### src/rtl/alocador_de_vagas.sv
// Parking-lot spot allocator: lowest-free-spot allocation, exit release, gate timing, occupancy counts.
// Latency: allocation and release take effect at the sampling edge; Negado/Erro are one-cycle registered pulses.
// Backpressure: none; Entrada is ignored outside OCIOSO and must drop to 0 before a new request.
module alocador_de_vagas #(
    parameter int TEMPO_CANCELA = 4
) (
    input  logic       clk,
    input  logic       reset,
    input  logic       Entrada,
    input  logic       Saida,
    input  logic [2:0] VagaSaida,
    output logic [7:0] Vagas,
    output logic [2:0] VagaAtribuida,
    output logic       Cancela,
    output logic       Negado,
    output logic       Erro,
    output logic [3:0] Ocupadas,
    output logic [3:0] Livres
);

    localparam logic [1:0] OCIOSO = 2'd0;
    localparam logic [1:0] ABERTA = 2'd1;
    localparam logic [1:0] ESPERA = 2'd2;

    localparam logic [3:0] TEMPO_L = 4'(TEMPO_CANCELA);

    logic [1:0] estado_q, estado_d;
    logic [3:0] timer_q, timer_d;
    logic [7:0] vagas_q, vagas_d;
    logic [2:0] vaga_atribuida_q, vaga_atribuida_d;
    logic       negado_q, negado_d;
    logic       erro_q, erro_d;
    logic [3:0] ocupadas_q, ocupadas_d;
    logic [3:0] livres_q, livres_d;

    logic [2:0] livre_idx;
    logic       cheio;
    logic       aloca;
    logic       libera;

    // Lowest-index free spot; scan downwards so the smallest index wins.
    always_comb begin
        livre_idx = 3'd0;
        for (int i = 7; i >= 0; i--) begin
            if (!vagas_q[i]) begin
                livre_idx = 3'(i);
            end
        end
    end

    assign cheio  = (vagas_q == 8'hFF);
    assign aloca  = (estado_q == OCIOSO) && Entrada && !cheio;
    assign libera = Saida && vagas_q[VagaSaida];

    always_comb begin
        estado_d         = estado_q;
        timer_d          = timer_q;
        vaga_atribuida_d = vaga_atribuida_q;
        negado_d         = 1'b0;
        erro_d           = Saida && !vagas_q[VagaSaida];
        vagas_d          = vagas_q;

        case (estado_q)
            OCIOSO: begin
                if (Entrada) begin
                    if (cheio) begin
                        estado_d = ESPERA;
                        negado_d = 1'b1;
                    end else begin
                        estado_d         = ABERTA;
                        timer_d          = TEMPO_L;
                        vaga_atribuida_d = livre_idx;
                    end
                end
            end
            ABERTA: begin
                if (timer_q <= 4'd1) begin
                    timer_d  = 4'd0;
                    estado_d = Entrada ? ESPERA : OCIOSO;
                end else begin
                    timer_d = timer_q - 4'd1;
                end
            end
            ESPERA: begin
                if (!Entrada) begin
                    estado_d = OCIOSO;
                end
            end
            default: begin
                estado_d = OCIOSO;
                timer_d  = 4'd0;
            end
        endcase

        // A release of the spot being allocated sees a free bit, so it never clears the new allocation.
        if (aloca) begin
            vagas_d[livre_idx] = 1'b1;
        end
        if (libera) begin
            vagas_d[VagaSaida] = 1'b0;
        end

        ocupadas_d = ocupadas_q + {3'd0, aloca} - {3'd0, libera};
        livres_d   = 4'd8 - ocupadas_d;
    end

    always_ff @(posedge clk) begin
        if (reset) begin
            estado_q         <= OCIOSO;
            timer_q          <= 4'd0;
            vagas_q          <= 8'd0;
            vaga_atribuida_q <= 3'd0;
            negado_q         <= 1'b0;
            erro_q           <= 1'b0;
            ocupadas_q       <= 4'd0;
            livres_q         <= 4'd8;
        end else begin
            estado_q         <= estado_d;
            timer_q          <= timer_d;
            vagas_q          <= vagas_d;
            vaga_atribuida_q <= vaga_atribuida_d;
            negado_q         <= negado_d;
            erro_q           <= erro_d;
            ocupadas_q       <= ocupadas_d;
            livres_q         <= livres_d;
        end
    end

    assign Vagas         = vagas_q;
    assign VagaAtribuida = vaga_atribuida_q;
    assign Cancela       = (estado_q == ABERTA);
    assign Negado        = negado_q;
    assign Erro          = erro_q;
    assign Ocupadas      = ocupadas_q;
    assign Livres        = livres_q;

endmodule

### config.mk
export PLATFORM = ihp-sg13g2
export DESIGN_NAME = alocador_de_vagas
export DESIGN_NICKNAME = d
export VERILOG_FILES = /design/src/rtl/alocador_de_vagas.sv
export SDC_FILE = /design/constraint.sdc
export NUM_CORES = 1
export LEC_CHECK = 0
export BUFFER_PORTS_ARGS = -buffer_cell sg13g2_buf_2
export CAP_MARGIN = 20
export CORE_MARGIN = 24
export CORE_UTILIZATION = 30
export DETAILED_ROUTE_END_ITERATION = 12
export SYNTH_ARGS = -nofsm -noshare
export SYNTH_HDL_FRONTEND = slang
export SYNTH_SLANG_ARGS = --single-unit
export TNS_END_PERCENT = 20
### constraint.sdc
create_clock -name clk -period 1.6 [get_ports clk]
set_input_delay 0.08 -clock clk [delete_from_list [all_inputs] [get_ports clk]]
set_output_delay 0.08 -clock clk [all_outputs]
set_load 0.1 [all_outputs]
# Word level (Yosys, flattened, before mapping)
# Index checks and enable logic that the tools add are counted.
[word_totals] rom_bits=0 elab_cells=71 ff_bits=27 out_inout_bits=22 n_memories=0 latchBits=0 input_bits=7 mem_bits_rw=0
[op_classes] shifts=0 n_reduce_logical=13 n_mux=27 n_eq_ne=7 multipliers=0 order_cmp=5 add_sub_neg=4 n_bitwise=7 n_div=0
[op_table] cell="two-way mux 3 bit" n=8
[op_table] cell="two-way mux 8 bit" n=2
[op_table] cell="two-way mux 4 bit" n=3
[op_table] cell="case mux 4 bit (3 select lines)" n=1
[op_table] cell="two-way mux 2 bit" n=5
[op_table] cell="AND reduction 3 bit" n=3
[op_table] cell="AND 8 bit" n=1
[op_table] cell="== test 8 bit, second input constant" n=1
[op_table] cell="< comparator 3 x 4 -> 1 bit, second input constant" n=2
[op_table] cell="NOT 8 bit" n=1
[op_table] cell="bitwise OR 8 bit" n=1
[op_table] cell="demux 1 bit (select 3 bit)" n=2
[op_table] cell=">= comparator 3 x 1 -> 1 bit, second input constant" n=2
[op_table] cell="logical AND 1 bit" n=6
[op_table] cell="inequality test 2 bit, second input constant" n=3
[op_table] cell="case mux 2 bit (3 select lines)" n=1
[op_table] cell="adder 4 x 1 -> 4 bit" n=1
[op_table] cell="<= comparator 4 x 1 -> 1 bit, second input constant" n=1
[op_table] cell="two-way mux 1 bit" n=4
[op_table] cell="NOT 1 bit" n=4
[op_table] cell="subtractor 4 x 1 -> 4 bit" n=1
[op_table] cell="subtractor 4 x 1 -> 4 bit, second input constant" n=1
[op_table] cell="subtractor 4 bit, first input constant" n=1
[op_table] cell="binary-select mux 1 bit (select 3 bit)" n=1
[op_table] cell="other kinds (6)" n=7

# Logic depth before layout (Yosys ltp)
# Gate-level depths: netlist of run 1.
[depth] ltp_word=16 ltp_mapped=7 mapped_depth_nobuf=6

# Least setup slack after synthesis of run 1
# No wires, ideal clock.
[synth_timing] path_type="reg-to-reg" start="reg vagas_q[6], in the netlist Vagas[6]" end="reg livres_q[2], in the netlist Livres[2]" n_path_buf=0 setup_slack_ns=0.007 required_ns=1.479 stages_incl_launch_ff=7 setup_ns=0.121 arrival_ns=1.472 synth_period_minus_slack_ns=1.593 cell_sequence="dfrbpq_1 -> nand4_1 -> or4_1 -> and2_2 -> nor2_2 -> mux2_1 -> or3_1"
[synth_between] elab_chain_len=6 elab_cells_between_ends=9 cone_classes="add/sub: 3; eq/ne: 1; mux: 2; reduce/logical: 3"
[synth_lines] element="start: declaration" line="29" source="logic [7:0] vagas_q, vagas_d;"
[synth_lines] element="start signal: assignment" line="120" source="vagas_q <= vagas_d;"
[synth_lines] element="== test 8 bit" line="51" source="assign cheio = (vagas_q == 8'hFF);"
[synth_lines] element="logical NOT 1 bit" line="52" source="assign aloca = (estado_q == OCIOSO) && Entrada && !cheio;"
[synth_lines] element="logical AND 1 bit" line="52"
[synth_lines] element="adder 4 x 1 -> 4 bit" line="103" source="ocupadas_d = ocupadas_q + {3'd0, aloca} - {3'd0, libera};"
[synth_lines] element="subtractor 4 x 1 -> 4 bit (*)" line="103"
[synth_lines] element="subtractor 4 bit (*)" line="104" source="livres_d = 4'd8 - ocupadas_d;"
[synth_lines] element="end signal: assignment" line="125" source="livres_q <= livres_d;"
[synth_lines] element="end: declaration" line="34" source="logic [3:0] livres_q, livres_d;"
# Mark *: on every way between the ends. The rest lies on a longest branch, timed or not. The select of a mux whose other input is x is not followed.
# A chain may end at the register's enable or synchronous reset.

# Worst setup path after layout of run 1
[layout_timing] start="reg vagas_q[7], in the netlist Vagas[7]" end="reg livres_q[2], in the netlist Livres[2]"
# The elaborated chain is that of the path after synthesis.

==> impl_metrics.xml, run 1 <==
<?xml version="1.0" encoding="UTF-8"?>
<metrics>
  <group name="timing">
    <metric name="final_max_slew_viol_count" unit="">0</metric>
    <metric name="final.min_clock_period" unit="ns">1.39</metric>
    <metric name="fin_setup_tns" unit="ns">0</metric>
    <metric name="drv_fanout" unit="">0</metric>
    <metric name="timing.hold.ws" unit="ns">0.0389</metric>
    <metric name="rsz0062_at_grt" unit="">false</metric>
    <metric name="slew-limit-headroom" unit="%">90.1</metric>
    <metric name="finalSetupViolCount" unit="">0</metric>
    <metric name="final-hold-violation-count" unit="">0</metric>
    <metric name="worst-slew-pin-transition" unit="ns">0.248</metric>
    <metric name="final_min_period_over_clock_period" unit="%">86.7</metric>
    <metric name="clock-skew-final" unit="ns">0.00767</metric>
    <metric name="max_freq" unit="MHz">721</metric>
  </group>
  <group name="drt">
    <metric name="finalWirelength" unit="um">4970</metric>
    <metric name="routed-via-count" unit="">1237</metric>
    <metric name="routed_via_density" unit="">5.52</metric>
    <metric name="drc_errors" unit="">0</metric>
    <metric name="drtPass1Iterations" unit="">4</metric>
    <metric name="violation_count_after_the_first_detailed_routing_iteration" unit="">67</metric>
    <metric name="drtAntennaViolNets" unit="">0</metric>
    <metric name="drt-wirelength-per-cell" unit="um">22.2</metric>
  </group>
  <group name="floorplan">
    <metric name="die_width" unit="um">143</metric>
    <metric name="core-area" unit="mm^2">0.00858</metric>
    <metric name="design.portCount" unit="">29</metric>
    <metric name="tap_cell_count" unit="">0</metric>
    <metric name="floorplan.initialDensity" unit="%">31.5</metric>
    <metric name="fp.dieArea" unit="mm^2">0.0204</metric>
    <metric name="row_count" unit="">24</metric>
    <metric name="dieHeight" unit="um">143</metric>
  </group>
  <group name="pwr">
    <metric name="share_clk_of_total_power" unit="%">17.8</metric>
    <metric name="power.share.sequential" unit="%">63.8</metric>
    <metric name="design_power_total" unit="mW">1.47</metric>
    <metric name="leakage" unit="nW">346</metric>
    <metric name="vdd_ir_drop_max" unit="mV">4.64</metric>
    <metric name="pwr-share-comb" unit="%">18.4</metric>
    <metric name="netSwitchingFraction" unit="%">24.1</metric>
    <metric name="power.density" unit="mW/mm^2">463</metric>
    <metric name="cellInternalPower" unit="mW">1.12</metric>
    <metric name="switching_power" unit="mW">0.354</metric>
  </group>
  <group name="synth">
    <metric name="avgSynthCellArea" unit="um^2">16.4</metric>
    <metric name="synth-warning-count" unit="">1</metric>
    <metric name="syn_area" unit="mm^2">0.00270</metric>
    <metric name="synthDistinctLibCells" unit="">31</metric>
    <metric name="ys_ff_latch" unit="">26</metric>
    <metric name="postSynthCellCount" unit="">165</metric>
    <metric name="seq_area_frac_synth" unit="%">47.1</metric>
    <metric name="ys.flop_type" unit="">sg13g2_dfrbpq_1</metric>
  </group>
  <group name="cts">
    <metric name="cts.path.max_buffers" unit="">2</metric>
    <metric name="post_cts.repair.setup_buffers" unit="">0</metric>
    <metric name="cts-hold-fix-buffers" unit="">0</metric>
    <metric name="cts_htree_levels" unit="">2</metric>
    <metric name="clock_latency" unit="ns">0.20</metric>
    <metric name="tritoncts.num_buffers" unit="">5</metric>
    <metric name="cts-root-buf" unit="">sg13g2_buf_4</metric>
    <metric name="clkTransAtPathRegs" unit="ns">0.05</metric>
    <metric name="tritoncts" unit="">done</metric>
    <metric name="postCtsResizedCells" unit="">0</metric>
    <metric name="cts.sink_count" unit="">26</metric>
  </group>
  <group name="setup_path">
    <metric name="crit_required" unit="ns">1.68</metric>
    <metric name="worst-setup-path-type" unit="">flip-flop to flip-flop</metric>
    <metric name="startpoint_type" unit="">flip-flop</metric>
    <metric name="crit_path_max_fanout" unit="">6</metric>
    <metric name="critical_path_arrival" unit="ns">1.47</metric>
    <metric name="end_kind" unit="">flip-flop</metric>
  </group>
  <group name="placed_design">
    <metric name="numPortBuffers" unit="">28</metric>
    <metric name="globalplace.congestion" unit="">0.488</metric>
    <metric name="dpl.hpwl" unit="um">3960</metric>
  </group>
  <group name="cells_and_area">
    <metric name="finish.net_count" unit="">231</metric>
    <metric name="flow.area_growth_from_synthesis" unit="%">17.5</metric>
    <metric name="num_antenna_cells" unit="">0</metric>
    <metric name="fraction_of_layout_instances_using_a_drive_strength_above_1" unit="%">18.3</metric>
  </group>
  <group name="run_status">
    <metric name="outcome" unit="">completed</metric>
  </group>
  <group name="global_routing">
    <metric name="grt_first_pass_wirelength" unit="um">7750</metric>
    <metric name="grt_remaining_overflow" unit="">0</metric>
    <metric name="first_global_vias" unit="">1277</metric>
    <metric name="number_of_antenna_violations_at_the_first_check_in_global_routing" unit="">0</metric>
    <metric name="globalRouteTotalUtil" unit="%">3.42</metric>
    <metric name="grt_start_max_net_pins" unit="">9</metric>
  </group>
  <group name="hold_path">
    <metric name="hp-class" unit="">primary input to flip-flop</metric>
  </group>
  <group name="job">
    <metric name="drv.max_cap_violation_count" unit="">0</metric>
  </group>
</metrics>
[stage by stage]
| stage | std cells | area [um^2] | util (%) | setup WS (ns) |
|---|---|---|---|---|
| floorplan | 190 | 2880 | - | 0.00675 |
| CTS | 224 | 3180 | 37.0 | 0.227 |
| finish | 224 | 3180 | 37.0 | 0.213 |
| detailed placement | 217 | 3090 | 36.1 | 0.241 |
| global route | 224 | 3180 | 37.0 | 0.128 |
| global placement | 217 | 3090 | 36.1 | 0.276 |
[power by group through the flow]
stage	clock network [mW]	logic [mW]	registers [mW]
final	0.262	0.270	0.939
after global routing	0.295	0.290	0.941
after CTS	0.274	0.272	0.938
after detailed placement	0	0.272	0.951
after global placement	0	0.270	0.951
after floorplan	0	0.133	1.04
[area by class of cell]
| cell class | instances | area (um^2) |
|---|---|---|
| Fill cell | 572 | 5400 |
| Multi-Input combinational cell | 120 | 1280 |
| Sequential cell | 26 | 1270 |
| Timing Repair Buffer | 32 | 283 |
| Tie cell | 26 | 189 |
| Clock buffer | 5 | 72.6 |
| Inverter | 13 | 70.8 |
| Clock inverter | 2 | 10.9 |
[synthesized netlist by cell type (4+ instances only)]
master | n | area share (%)
sg13g2_a21oi_1 | 17 | 5.7
sg13g2_a221oi_1 | 6 | 3.2
sg13g2_buf_1 | 4 | 1.1
sg13g2_dfrbpq_1 | 26 | 47
sg13g2_inv_1 | 13 | 2.6
sg13g2_mux2_1 | 12 | 8.1
sg13g2_nand2_1 | 8 | 2.1
sg13g2_nand2b_1 | 7 | 2.3
sg13g2_nor2_1 | 17 | 4.6
sg13g2_nor2b_1 | 10 | 3.4
sg13g2_nor3_1 | 11 | 3.7
sg13g2_o21ai_1 | 4 | 1.3
[final timing paths]
check	from	endpoint	slack, ns	cells after the start
worst max-delay path	Vagas[7]	Livres[2]	0.21	6
worst min-delay path	Entrada	estado_q[1]	0.04	3
worst max register to register	Vagas[7]	Livres[2]	0.21	6
worst min register to register	timer_q[3]	timer_q[3]	0.29	2
[placed cells by master (no fill, tap or decap), types with 7 or more instances in the layout]
cell type         n
sg13g2_nor2_1    17
sg13g2_dfrbpq_1  26
sg13g2_a21oi_1   17
sg13g2_buf_2     28
sg13g2_nand2b_1   7
sg13g2_mux2_1    12
sg13g2_nor3_1    11
sg13g2_nor2b_1   10
sg13g2_nand2_1    8
sg13g2_inv_1     15
sg13g2_tiehi     26
[worst max-delay path, stage by stage (launching register included)]
cell             delay [ns]
sg13g2_dfrbpq_1        0.24
sg13g2_nand4_1         0.18
sg13g2_or4_1           0.28
sg13g2_and2_2          0.15
sg13g2_nor2_2          0.11
sg13g2_mux2_1          0.18
sg13g2_or3_1           0.14
[sequential cells by signal (all words and copies together), names as in the netlist]
| name | cells |
|---|---|
| Negado | 1 |
| Ocupadas | 4 |
| Livres | 3 |
| VagaAtribuida | 3 |
| estado_q | 2 |
| Vagas | 8 |
| timer_q | 4 |
| Erro | 1 |
[cell families (layout without fill, tap and decap cells)]
| group | after synthesis | after routing | share of synthesized area (%) |
|---|---|---|---|
| xor gates and xnor gates | 2 | 2 | 1.07 |
| buffers and inverters | 18 | 52 | 5.37 |
| and+or+nand+nor | 75 | 75 | 25.2 |
| DFF | 26 | 26 | 47.1 |
| other | 1 | 26 | 0.268 |
| AOI/OAI and AO/OA | 30 | 30 | 11.5 |
| muxes | 13 | 13 | 9.46 |
[metal layers]
layer,share of wire (%),GRT usage (%),up-vias,routed length [um]
Metal5,0,0,-,0
Metal4,1.3,0,0,63
Metal3,46,5.93,13,2300
Metal2,52,7.98,542,2610
Metal1,-,-,682,-
No activity file was read; power rests on OpenSTA's default activity.
==> run 2, diff against run 1 <==
--- a/config.mk
+++ b/config.mk
@@ -5,11 +5,13 @@
 export SDC_FILE = /design/constraint.sdc
 export NUM_CORES = 1
 export LEC_CHECK = 0
+export ABC_AREA = 1
 export BUFFER_PORTS_ARGS = -buffer_cell sg13g2_buf_2
 export CAP_MARGIN = 20
 export CORE_MARGIN = 24
-export CORE_UTILIZATION = 30
+export CORE_UTILIZATION = 56
 export DETAILED_ROUTE_END_ITERATION = 12
+export PLACE_DENSITY = 0.81
 export SYNTH_ARGS = -nofsm -noshare
 export SYNTH_HDL_FRONTEND = slang
 export SYNTH_SLANG_ARGS = --single-unit
==> impl_metrics.xml, run 2 <==
<?xml version="1.0" encoding="UTF-8"?>
<metrics>
  <group name="run_status">
    <metric name="outcome" unit="">completed</metric>
  </group>
  <group name="pwr">
    <metric name="leakage" unit="nW">106</metric>
    <metric name="pwr-share-comb" unit="%">27.0</metric>
    <metric name="power.density" unit="mW/mm^2">509</metric>
    <metric name="share_clk_of_total_power" unit="%">15.3</metric>
    <metric name="vdd_ir_drop_max" unit="mV">5.45</metric>
    <metric name="power.share.sequential" unit="%">57.6</metric>
    <metric name="cellInternalPower" unit="mW">1.19</metric>
    <metric name="netSwitchingFraction" unit="%">30.2</metric>
    <metric name="switching_power" unit="mW">0.513</metric>
  </group>
  <group name="timing">
    <metric name="clock-skew-final" unit="ns">0.00710</metric>
    <metric name="slew-limit-headroom" unit="%">91.2</metric>
    <metric name="finalWorstSetupSlack" unit="ns">0.165</metric>
    <metric name="fin_setup_tns" unit="ns">0</metric>
    <metric name="final-hold-violation-count" unit="">0</metric>
    <metric name="final_max_slew_viol_count" unit="">0</metric>
    <metric name="finalSetupViolCount" unit="">0</metric>
    <metric name="final.min_clock_period" unit="ns">1.43</metric>
    <metric name="worst-slew-pin-transition" unit="ns">0.221</metric>
    <metric name="final_min_period_over_clock_period" unit="%">89.7</metric>
    <metric name="max_freq" unit="MHz">697</metric>
    <metric name="drv_fanout" unit="">0</metric>
    <metric name="rsz0062_at_grt" unit="">false</metric>
  </group>
  <group name="drt">
    <metric name="wirelength_metal2" unit="um">2600</metric>
    <metric name="drtAntennaViolNets" unit="">0</metric>
    <metric name="finalWirelength" unit="um">5030</metric>
    <metric name="drt-wirelength-per-cell" unit="um">18.6</metric>
    <metric name="dr_wl_metal3" unit="um">2320</metric>
    <metric name="routed-via-count" unit="">1414</metric>
    <metric name="drtPass1Iterations" unit="">4</metric>
    <metric name="routed_via_density" unit="">5.24</metric>
    <metric name="metal4_wirelength" unit="um">113</metric>
    <metric name="drc_errors" unit="">0</metric>
    <metric name="violation_count_after_the_first_detailed_routing_iteration" unit="">56</metric>
  </group>
  <group name="global_routing">
    <metric name="grt.metal3_usage" unit="%">8.70</metric>
    <metric name="grt_remaining_overflow" unit="">0</metric>
    <metric name="first_global_vias" unit="">1440</metric>
    <metric name="number_of_antenna_violations_at_the_first_check_in_global_routing" unit="">0</metric>
    <metric name="globalRouteTotalUtil" unit="%">5.13</metric>
    <metric name="grt_busiest_layer" unit="">Metal2</metric>
    <metric name="grt.metal2_usage" unit="%">12.2</metric>
    <metric name="grt_use_metal4" unit="%">0</metric>
    <metric name="grt_first_pass_wirelength" unit="um">8060</metric>
    <metric name="grt_start_max_net_pins" unit="">9</metric>
  </group>
  <group name="setup_path">
    <metric name="crit_required" unit="ns">1.67</metric>
    <metric name="critical_path_arrival" unit="ns">1.50</metric>
    <metric name="ff2ff_setup_slack" unit="ns">0.17</metric>
    <metric name="end_kind" unit="">flip-flop</metric>
    <metric name="startpoint_type" unit="">flip-flop</metric>
    <metric name="crit_path_max_fanout" unit="">5</metric>
    <metric name="worst-setup-path-type" unit="">flip-flop to flip-flop</metric>
  </group>
  <group name="cells_and_area">
    <metric name="largest_register_ffs" unit="">8</metric>
    <metric name="flow.area_growth_from_synthesis" unit="%">17.9</metric>
    <metric name="final_cell_mix" unit="">sg13g2_nand2_1 (31), sg13g2_inv_1 (29), sg13g2_buf_2 (28), sg13g2_tiehi (26), sg13g2_nand3_1 (25)</metric>
    <metric name="stdcell_count" unit="">270</metric>
    <metric name="final_core_util" unit="%">69.1</metric>
    <metric name="num_antenna_cells" unit="">0</metric>
    <metric name="mostFrequentLayoutCell" unit="">sg13g2_nand2_1</metric>
    <metric name="finish.net_count" unit="">276</metric>
    <metric name="fraction_of_layout_instances_using_a_drive_strength_above_1" unit="%">23.0</metric>
  </group>
  <group name="placed_design">
    <metric name="globalplace.congestion" unit="">0.506</metric>
    <metric name="numPlacedInstances" unit="">262</metric>
    <metric name="placement.setup.worst_slack" unit="ns">0.160</metric>
    <metric name="numPortBuffers" unit="">28</metric>
    <metric name="dpl.hpwl" unit="um">4120</metric>
  </group>
  <group name="cts">
    <metric name="cts.sink_count" unit="">26</metric>
    <metric name="cts-hold-fix-buffers" unit="">0</metric>
    <metric name="postCtsResizedCells" unit="">0</metric>
    <metric name="cts.path.max_buffers" unit="">2</metric>
    <metric name="tritoncts" unit="">done</metric>
    <metric name="cts_htree_levels" unit="">2</metric>
    <metric name="clkTransAtPathRegs" unit="ns">0.05</metric>
    <metric name="post_cts.repair.setup_buffers" unit="">0</metric>
    <metric name="tritoncts.num_buffers" unit="">5</metric>
    <metric name="cts-root-buf" unit="">sg13g2_buf_4</metric>
    <metric name="clock_latency" unit="ns">0.19</metric>
  </group>
  <group name="floorplan">
    <metric name="core-area" unit="mm^2">0.00483</metric>
    <metric name="die_width" unit="um">119</metric>
    <metric name="design.portCount" unit="">29</metric>
    <metric name="fp.dieArea" unit="mm^2">0.0142</metric>
    <metric name="row_count" unit="">18</metric>
    <metric name="tap_cell_count" unit="">0</metric>
    <metric name="dieHeight" unit="um">119</metric>
    <metric name="floorplan.initialDensity" unit="%">58.6</metric>
  </group>
  <group name="job">
    <metric name="drv.max_cap_violation_count" unit="">0</metric>
  </group>
  <group name="synth">
    <metric name="synth-warning-count" unit="">1</metric>
    <metric name="avgSynthCellArea" unit="um^2">13.5</metric>
    <metric name="seq_area_frac_synth" unit="%">45.0</metric>
    <metric name="synthDistinctLibCells" unit="">24</metric>
    <metric name="yosysTopAreaCellShare" unit="%">45.0</metric>
    <metric name="syn_area" unit="mm^2">0.00283</metric>
    <metric name="ys.flop_type" unit="">sg13g2_dfrbpq_1</metric>
    <metric name="synth.area.top_cells" unit="">sg13g2_dfrbpq_1 (45%), sg13g2_nand2_1 (8.2%), sg13g2_nand3_1 (8.0%), sg13g2_a21oi_1 (6.7%), sg13g2_inv_1 (5.2%)</metric>
    <metric name="synth_area_leader_cell" unit="">sg13g2_dfrbpq_1</metric>
    <metric name="synth_commonest_cells" unit="">sg13g2_nand2_1 (32), sg13g2_inv_1 (27), sg13g2_dfrbpq_1 (26)</metric>
    <metric name="ys_ff_latch" unit="">26</metric>
    <metric name="yosys.cell_count.top_type" unit="">sg13g2_nand2_1</metric>
    <metric name="postSynthCellCount" unit="">210</metric>
  </group>
  <group name="hold_path">
    <metric name="hp-class" unit="">primary input to flip-flop</metric>
  </group>
</metrics>
## run 2: logic make-up after synthesis
kind of cell              Yosys count  synth area share [%]
AOI/OAI and AO/OA                  32                  10.4
xor gates and xnor gates            3                  1.54
buffers and inverters              36                  8.65
DFF                                26                  45.0
other                               1                 0.256
and+or+nand+nor                   112                  34.1
## run 2: final cells by class
type                            instances  area [um^2]
Multi-Input combinational cell        147         1310
Clock inverter                          2         10.9
Fill cell                             252         1500
Inverter                               31          176
Timing Repair Buffer                   32          283
Clock buffer                            6         79.8
Sequential cell                        26         1290
Tie cell                               26          189
## run 2: per-stage QoR
step,cell area (um^2),hold slack (ns),total power [mW]
6_report,3340,0.0581,1.70
3_3_place_gp,3240,0.263,1.45
2_1_floorplan,3030,0.139,1.37
3_5_place_dp,3240,0.262,1.45
4_1_cts,3330,0.0474,1.71
5_1_grt,3340,0.0481,1.77
## run 2: final timing paths
check / from / to / depth (start not counted)
max: Vagas[3] / Livres[3] / 12
min: reset / estado_q[1] / 2
max reg2reg: Vagas[3] / Livres[3] / 12
min reg2reg: timer_q[3] / timer_q[3] / 2
## run 2: metal layers
layer / up-vias / part of all wire [%]
Metal4: 0 / 2.2
Metal3: 21 / 46
Metal1: 792 / -
Metal2: 601 / 52
Metal5: - / 0
## run 2: critical path, cell delays in order, from the launching register on
cell	delay, ns
sg13g2_dfrbpq_2	0.22
sg13g2_nand2_1	0.11
sg13g2_nor2_2	0.09
sg13g2_nand2_1	0.09
sg13g2_nand2_2	0.07
sg13g2_nand3_1	0.17
sg13g2_nand2_1	0.08
sg13g2_nand2_2	0.07
sg13g2_nand2_2	0.06
sg13g2_nand3_1	0.11
sg13g2_a21oi_1	0.13
sg13g2_nand2_1	0.07
sg13g2_nand3_1	0.04
## run 2: power by group through the flow
stage | registers [mW] | logic, mW | clock network (mW)
4_1_cts | 0.980 | 0.459 | 0.274
3_5_place_dp | 0.993 | 0.458 | 0
3_3_place_gp | 0.991 | 0.456 | 0
2_1_floorplan | 1.17 | 0.199 | 0
6_report | 0.980 | 0.460 | 0.261
5_1_grt | 0.984 | 0.492 | 0.297
==> run 3, diff against run 2 <==
--- a/config.mk
+++ b/config.mk
@@ -9,9 +9,8 @@
 export BUFFER_PORTS_ARGS = -buffer_cell sg13g2_buf_2
 export CAP_MARGIN = 20
 export CORE_MARGIN = 24
-export CORE_UTILIZATION = 56
+export CORE_UTILIZATION = 33
 export DETAILED_ROUTE_END_ITERATION = 12
-export PLACE_DENSITY = 0.81
 export SYNTH_ARGS = -nofsm -noshare
 export SYNTH_HDL_FRONTEND = slang
 export SYNTH_SLANG_ARGS = --single-unit
==> impl_metrics.xml, run 3 (synthesized netlist as in run 2, its figures left out) <==
<?xml version="1.0" encoding="UTF-8"?>
<metrics>
  <group name="setup_path">
    <metric name="critPathBufInv" unit="">1</metric>
    <metric name="crit_chain" unit="">nand2_1 -&gt; nor3_2 -&gt; nand2_2 -&gt; nand2_2 -&gt; nand3_1 -&gt; nand2_1 -&gt; nand2_2 -&gt; inv_1 -&gt; nand2_2 -&gt; nand2_2 -&gt; nand2_2 -&gt; a21oi_1 -&gt; nand2_1 -&gt; nand3_1</metric>
    <metric name="end_kind" unit="">flip-flop</metric>
    <metric name="critical_path_arrival" unit="ns">1.52</metric>
    <metric name="crit_path_max_fanout" unit="">5</metric>
    <metric name="worst_r2r_src" unit="">Vagas[5]</metric>
    <metric name="worst_setup_path_startpoint" unit="">Vagas[5]</metric>
    <metric name="crit_slowest_cell" unit="">sg13g2_dfrbpq_2</metric>
    <metric name="worst-setup-path-type" unit="">flip-flop to flip-flop</metric>
    <metric name="startpoint_type" unit="">flip-flop</metric>
    <metric name="cell_with_the_most_instances_on_the_worst_path" unit="">sg13g2_nand2_2</metric>
    <metric name="ff2ff_setup_slack" unit="ns">0.16</metric>
    <metric name="cp_top_family" unit="">simple AND/OR/NAND/NOR gates</metric>
    <metric name="critical_path_cell_count" unit="">14</metric>
    <metric name="timing.critical_path.slowest_cell_delay" unit="ns">0.22</metric>
    <metric name="cp-endpoint" unit="">Livres[3]</metric>
    <metric name="worst_r2r_path_depth" unit="">14</metric>
    <metric name="r2r-end" unit="">Livres[3]</metric>
    <metric name="crit_required" unit="ns">1.68</metric>
  </group>
  <group name="pwr">
    <metric name="design_power_total" unit="mW">1.71</metric>
    <metric name="power.density" unit="mW/mm^2">508</metric>
    <metric name="leakage" unit="nW">299</metric>
    <metric name="vdd_ir_drop_max" unit="mV">3.44</metric>
  </group>
  <group name="placed_design">
    <metric name="numPortBuffers" unit="">28</metric>
    <metric name="numPlacedInstances" unit="">262</metric>
    <metric name="postPlaceCellArea" unit="mm^2">0.00324</metric>
    <metric name="dpl.hpwl" unit="um">4360</metric>
    <metric name="globalplace.congestion" unit="">0.492</metric>
  </group>
  <group name="drt">
    <metric name="finalWirelength" unit="um">5350</metric>
    <metric name="drtPass1Iterations" unit="">4</metric>
    <metric name="drc_errors" unit="">0</metric>
    <metric name="routed-via-count" unit="">1444</metric>
    <metric name="drtAntennaViolNets" unit="">0</metric>
    <metric name="drt-wirelength-per-cell" unit="um">19.6</metric>
    <metric name="routed_via_density" unit="">5.29</metric>
    <metric name="violation_count_after_the_first_detailed_routing_iteration" unit="">90</metric>
  </group>
  <group name="floorplan">
    <metric name="floorplan.initialDensity" unit="%">35.3</metric>
    <metric name="row_count" unit="">23</metric>
    <metric name="design.portCount" unit="">29</metric>
    <metric name="core-area" unit="mm^2">0.00801</metric>
    <metric name="die_width" unit="um">141</metric>
    <metric name="tap_cell_count" unit="">0</metric>
    <metric name="fp.dieArea" unit="mm^2">0.0198</metric>
    <metric name="dieHeight" unit="um">141</metric>
  </group>
  <group name="global_routing">
    <metric name="grt_remaining_overflow" unit="">0</metric>
    <metric name="first_global_vias" unit="">1416</metric>
    <metric name="grt_first_pass_wirelength" unit="um">8650</metric>
    <metric name="number_of_antenna_violations_at_the_first_check_in_global_routing" unit="">0</metric>
    <metric name="grt_start_max_net_pins" unit="">9</metric>
    <metric name="globalRouteTotalUtil" unit="%">3.90</metric>
  </group>
  <group name="timing">
    <metric name="clock-skew-final" unit="ns">0.00312</metric>
    <metric name="worst-slew-pin-transition" unit="ns">0.223</metric>
    <metric name="final_min_period_over_clock_period" unit="%">90.1</metric>
    <metric name="rsz0062_at_grt" unit="">false</metric>
    <metric name="drv_fanout" unit="">0</metric>
    <metric name="max_freq" unit="MHz">693</metric>
    <metric name="final-hold-violation-count" unit="">0</metric>
    <metric name="fin_setup_tns" unit="ns">0</metric>
    <metric name="slew-limit-headroom" unit="%">91.1</metric>
    <metric name="final.min_clock_period" unit="ns">1.44</metric>
    <metric name="finalSetupViolCount" unit="">0</metric>
    <metric name="final_max_slew_viol_count" unit="">0</metric>
  </group>
  <group name="cts">
    <metric name="clock_latency" unit="ns">0.20</metric>
    <metric name="tritoncts.num_buffers" unit="">5</metric>
    <metric name="tritoncts" unit="">done</metric>
    <metric name="cts.sink_count" unit="">26</metric>
    <metric name="clkTransAtPathRegs" unit="ns">0.05</metric>
    <metric name="cts-root-buf" unit="">sg13g2_buf_4</metric>
    <metric name="cts.path.max_buffers" unit="">2</metric>
    <metric name="cts_htree_levels" unit="">2</metric>
  </group>
  <group name="cells_and_area">
    <metric name="stdcell_count" unit="">273</metric>
    <metric name="final_cell_area" unit="mm^2">0.00336</metric>
    <metric name="finish.net_count" unit="">279</metric>
    <metric name="fraction_of_layout_instances_using_a_drive_strength_above_1" unit="%">23.1</metric>
    <metric name="num_antenna_cells" unit="">0</metric>
    <metric name="largest_register_ffs" unit="">8</metric>
    <metric name="final_cell_mix" unit="">sg13g2_nand2_1 (30), sg13g2_inv_1 (29), sg13g2_buf_2 (28), sg13g2_tiehi (26), sg13g2_nand3_1 (25)</metric>
    <metric name="flow.area_growth_from_synthesis" unit="%">18.8</metric>
    <metric name="mostFrequentLayoutCell" unit="">sg13g2_nand2_1</metric>
    <metric name="fillerInstances" unit="">523</metric>
  </group>
  <group name="job">
    <metric name="drv.max_cap_violation_count" unit="">0</metric>
  </group>
  <group name="run_status">
    <metric name="outcome" unit="">completed</metric>
  </group>
  <group name="hold_path">
    <metric name="hp-class" unit="">primary input to flip-flop</metric>
  </group>
</metrics>
-- run 3: cell count changes in the layout (fill, tap and decap cells not counted), sizes merged --
cell  delta
buf      +3
-- run 3: timing repair --
action | in CTS | in global routing
resized for setup | 0 | 3
setup buffers | 0 | 3
hold buffers | 0 | 0
setup endpoints to repair | 0 | 2
-- run 3: worst min-delay path, delay by kind of cell --
| kind | cells | cell delay (ns) |
|---|---|---|
| buf+inv | 2 | 0.11 |
| simple gates | 1 | 0.03 |
-- run 3: worst min path at each step --
stage           from  endpoint  slack, ns  cells past startpoint
2_1_floorplan  reset  Vagas[1]       0.14                      1
3_3_place_gp   Saida      Erro       0.27                      3
3_5_place_dp   Saida      Erro       0.27                      3
4_1_cts        Saida      Erro       0.05                      3
5_1_grt        Saida      Erro       0.06                      3
6_report       Saida      Erro       0.06                      3
-- run 3: power breakdown --
| group | internal, mW | switching, mW |
|---|---|---|
| Combinational | 0.107 | 0.355 |
| Clock | 0.126 | 0.142 |
| Sequential | 0.954 | 0.0245 |
-- run 3: cell type report --
type | count | area, um^2 | area share [%]
multi-input cells | 147 | 1320 | 39.1
clock inverters | 2 | 10.9 | 0.324
repair buffers | 35 | 305 | 9.06
clock buffers | 6 | 79.8 | 2.37
inverters | 31 | 176 | 5.23
tie cells | 26 | 189 | 5.61
flip-flops and latches | 26 | 1290 | 38.3
-- run 3: metal layers --
layer | routed length, um | up-vias | share of wire [%] | GRT usage, %
Metal1 | - | 795 | - | -
Metal2 | 2870 | 625 | 54 | 10.1
Metal3 | 2380 | 22 | 45 | 5.96
Metal4 | 97 | 2 | 1.8 | 0
Metal5 | 3 | - | 0.056 | 0
-- run 3: metrics by stage --
step / setup slack (ns) / util, % / hold WS, ns
after CTS: 0.110 / 41.6 / 0.0547
after global placement: 0.160 / 40.4 / 0.266
after global routing: 0.00512 / 42.0 / 0.0634
final: 0.158 / 42.0 / 0.0598
after floorplan: 0.0740 / - / 0.139
after detailed placement: 0.133 / 40.4 / 0.268
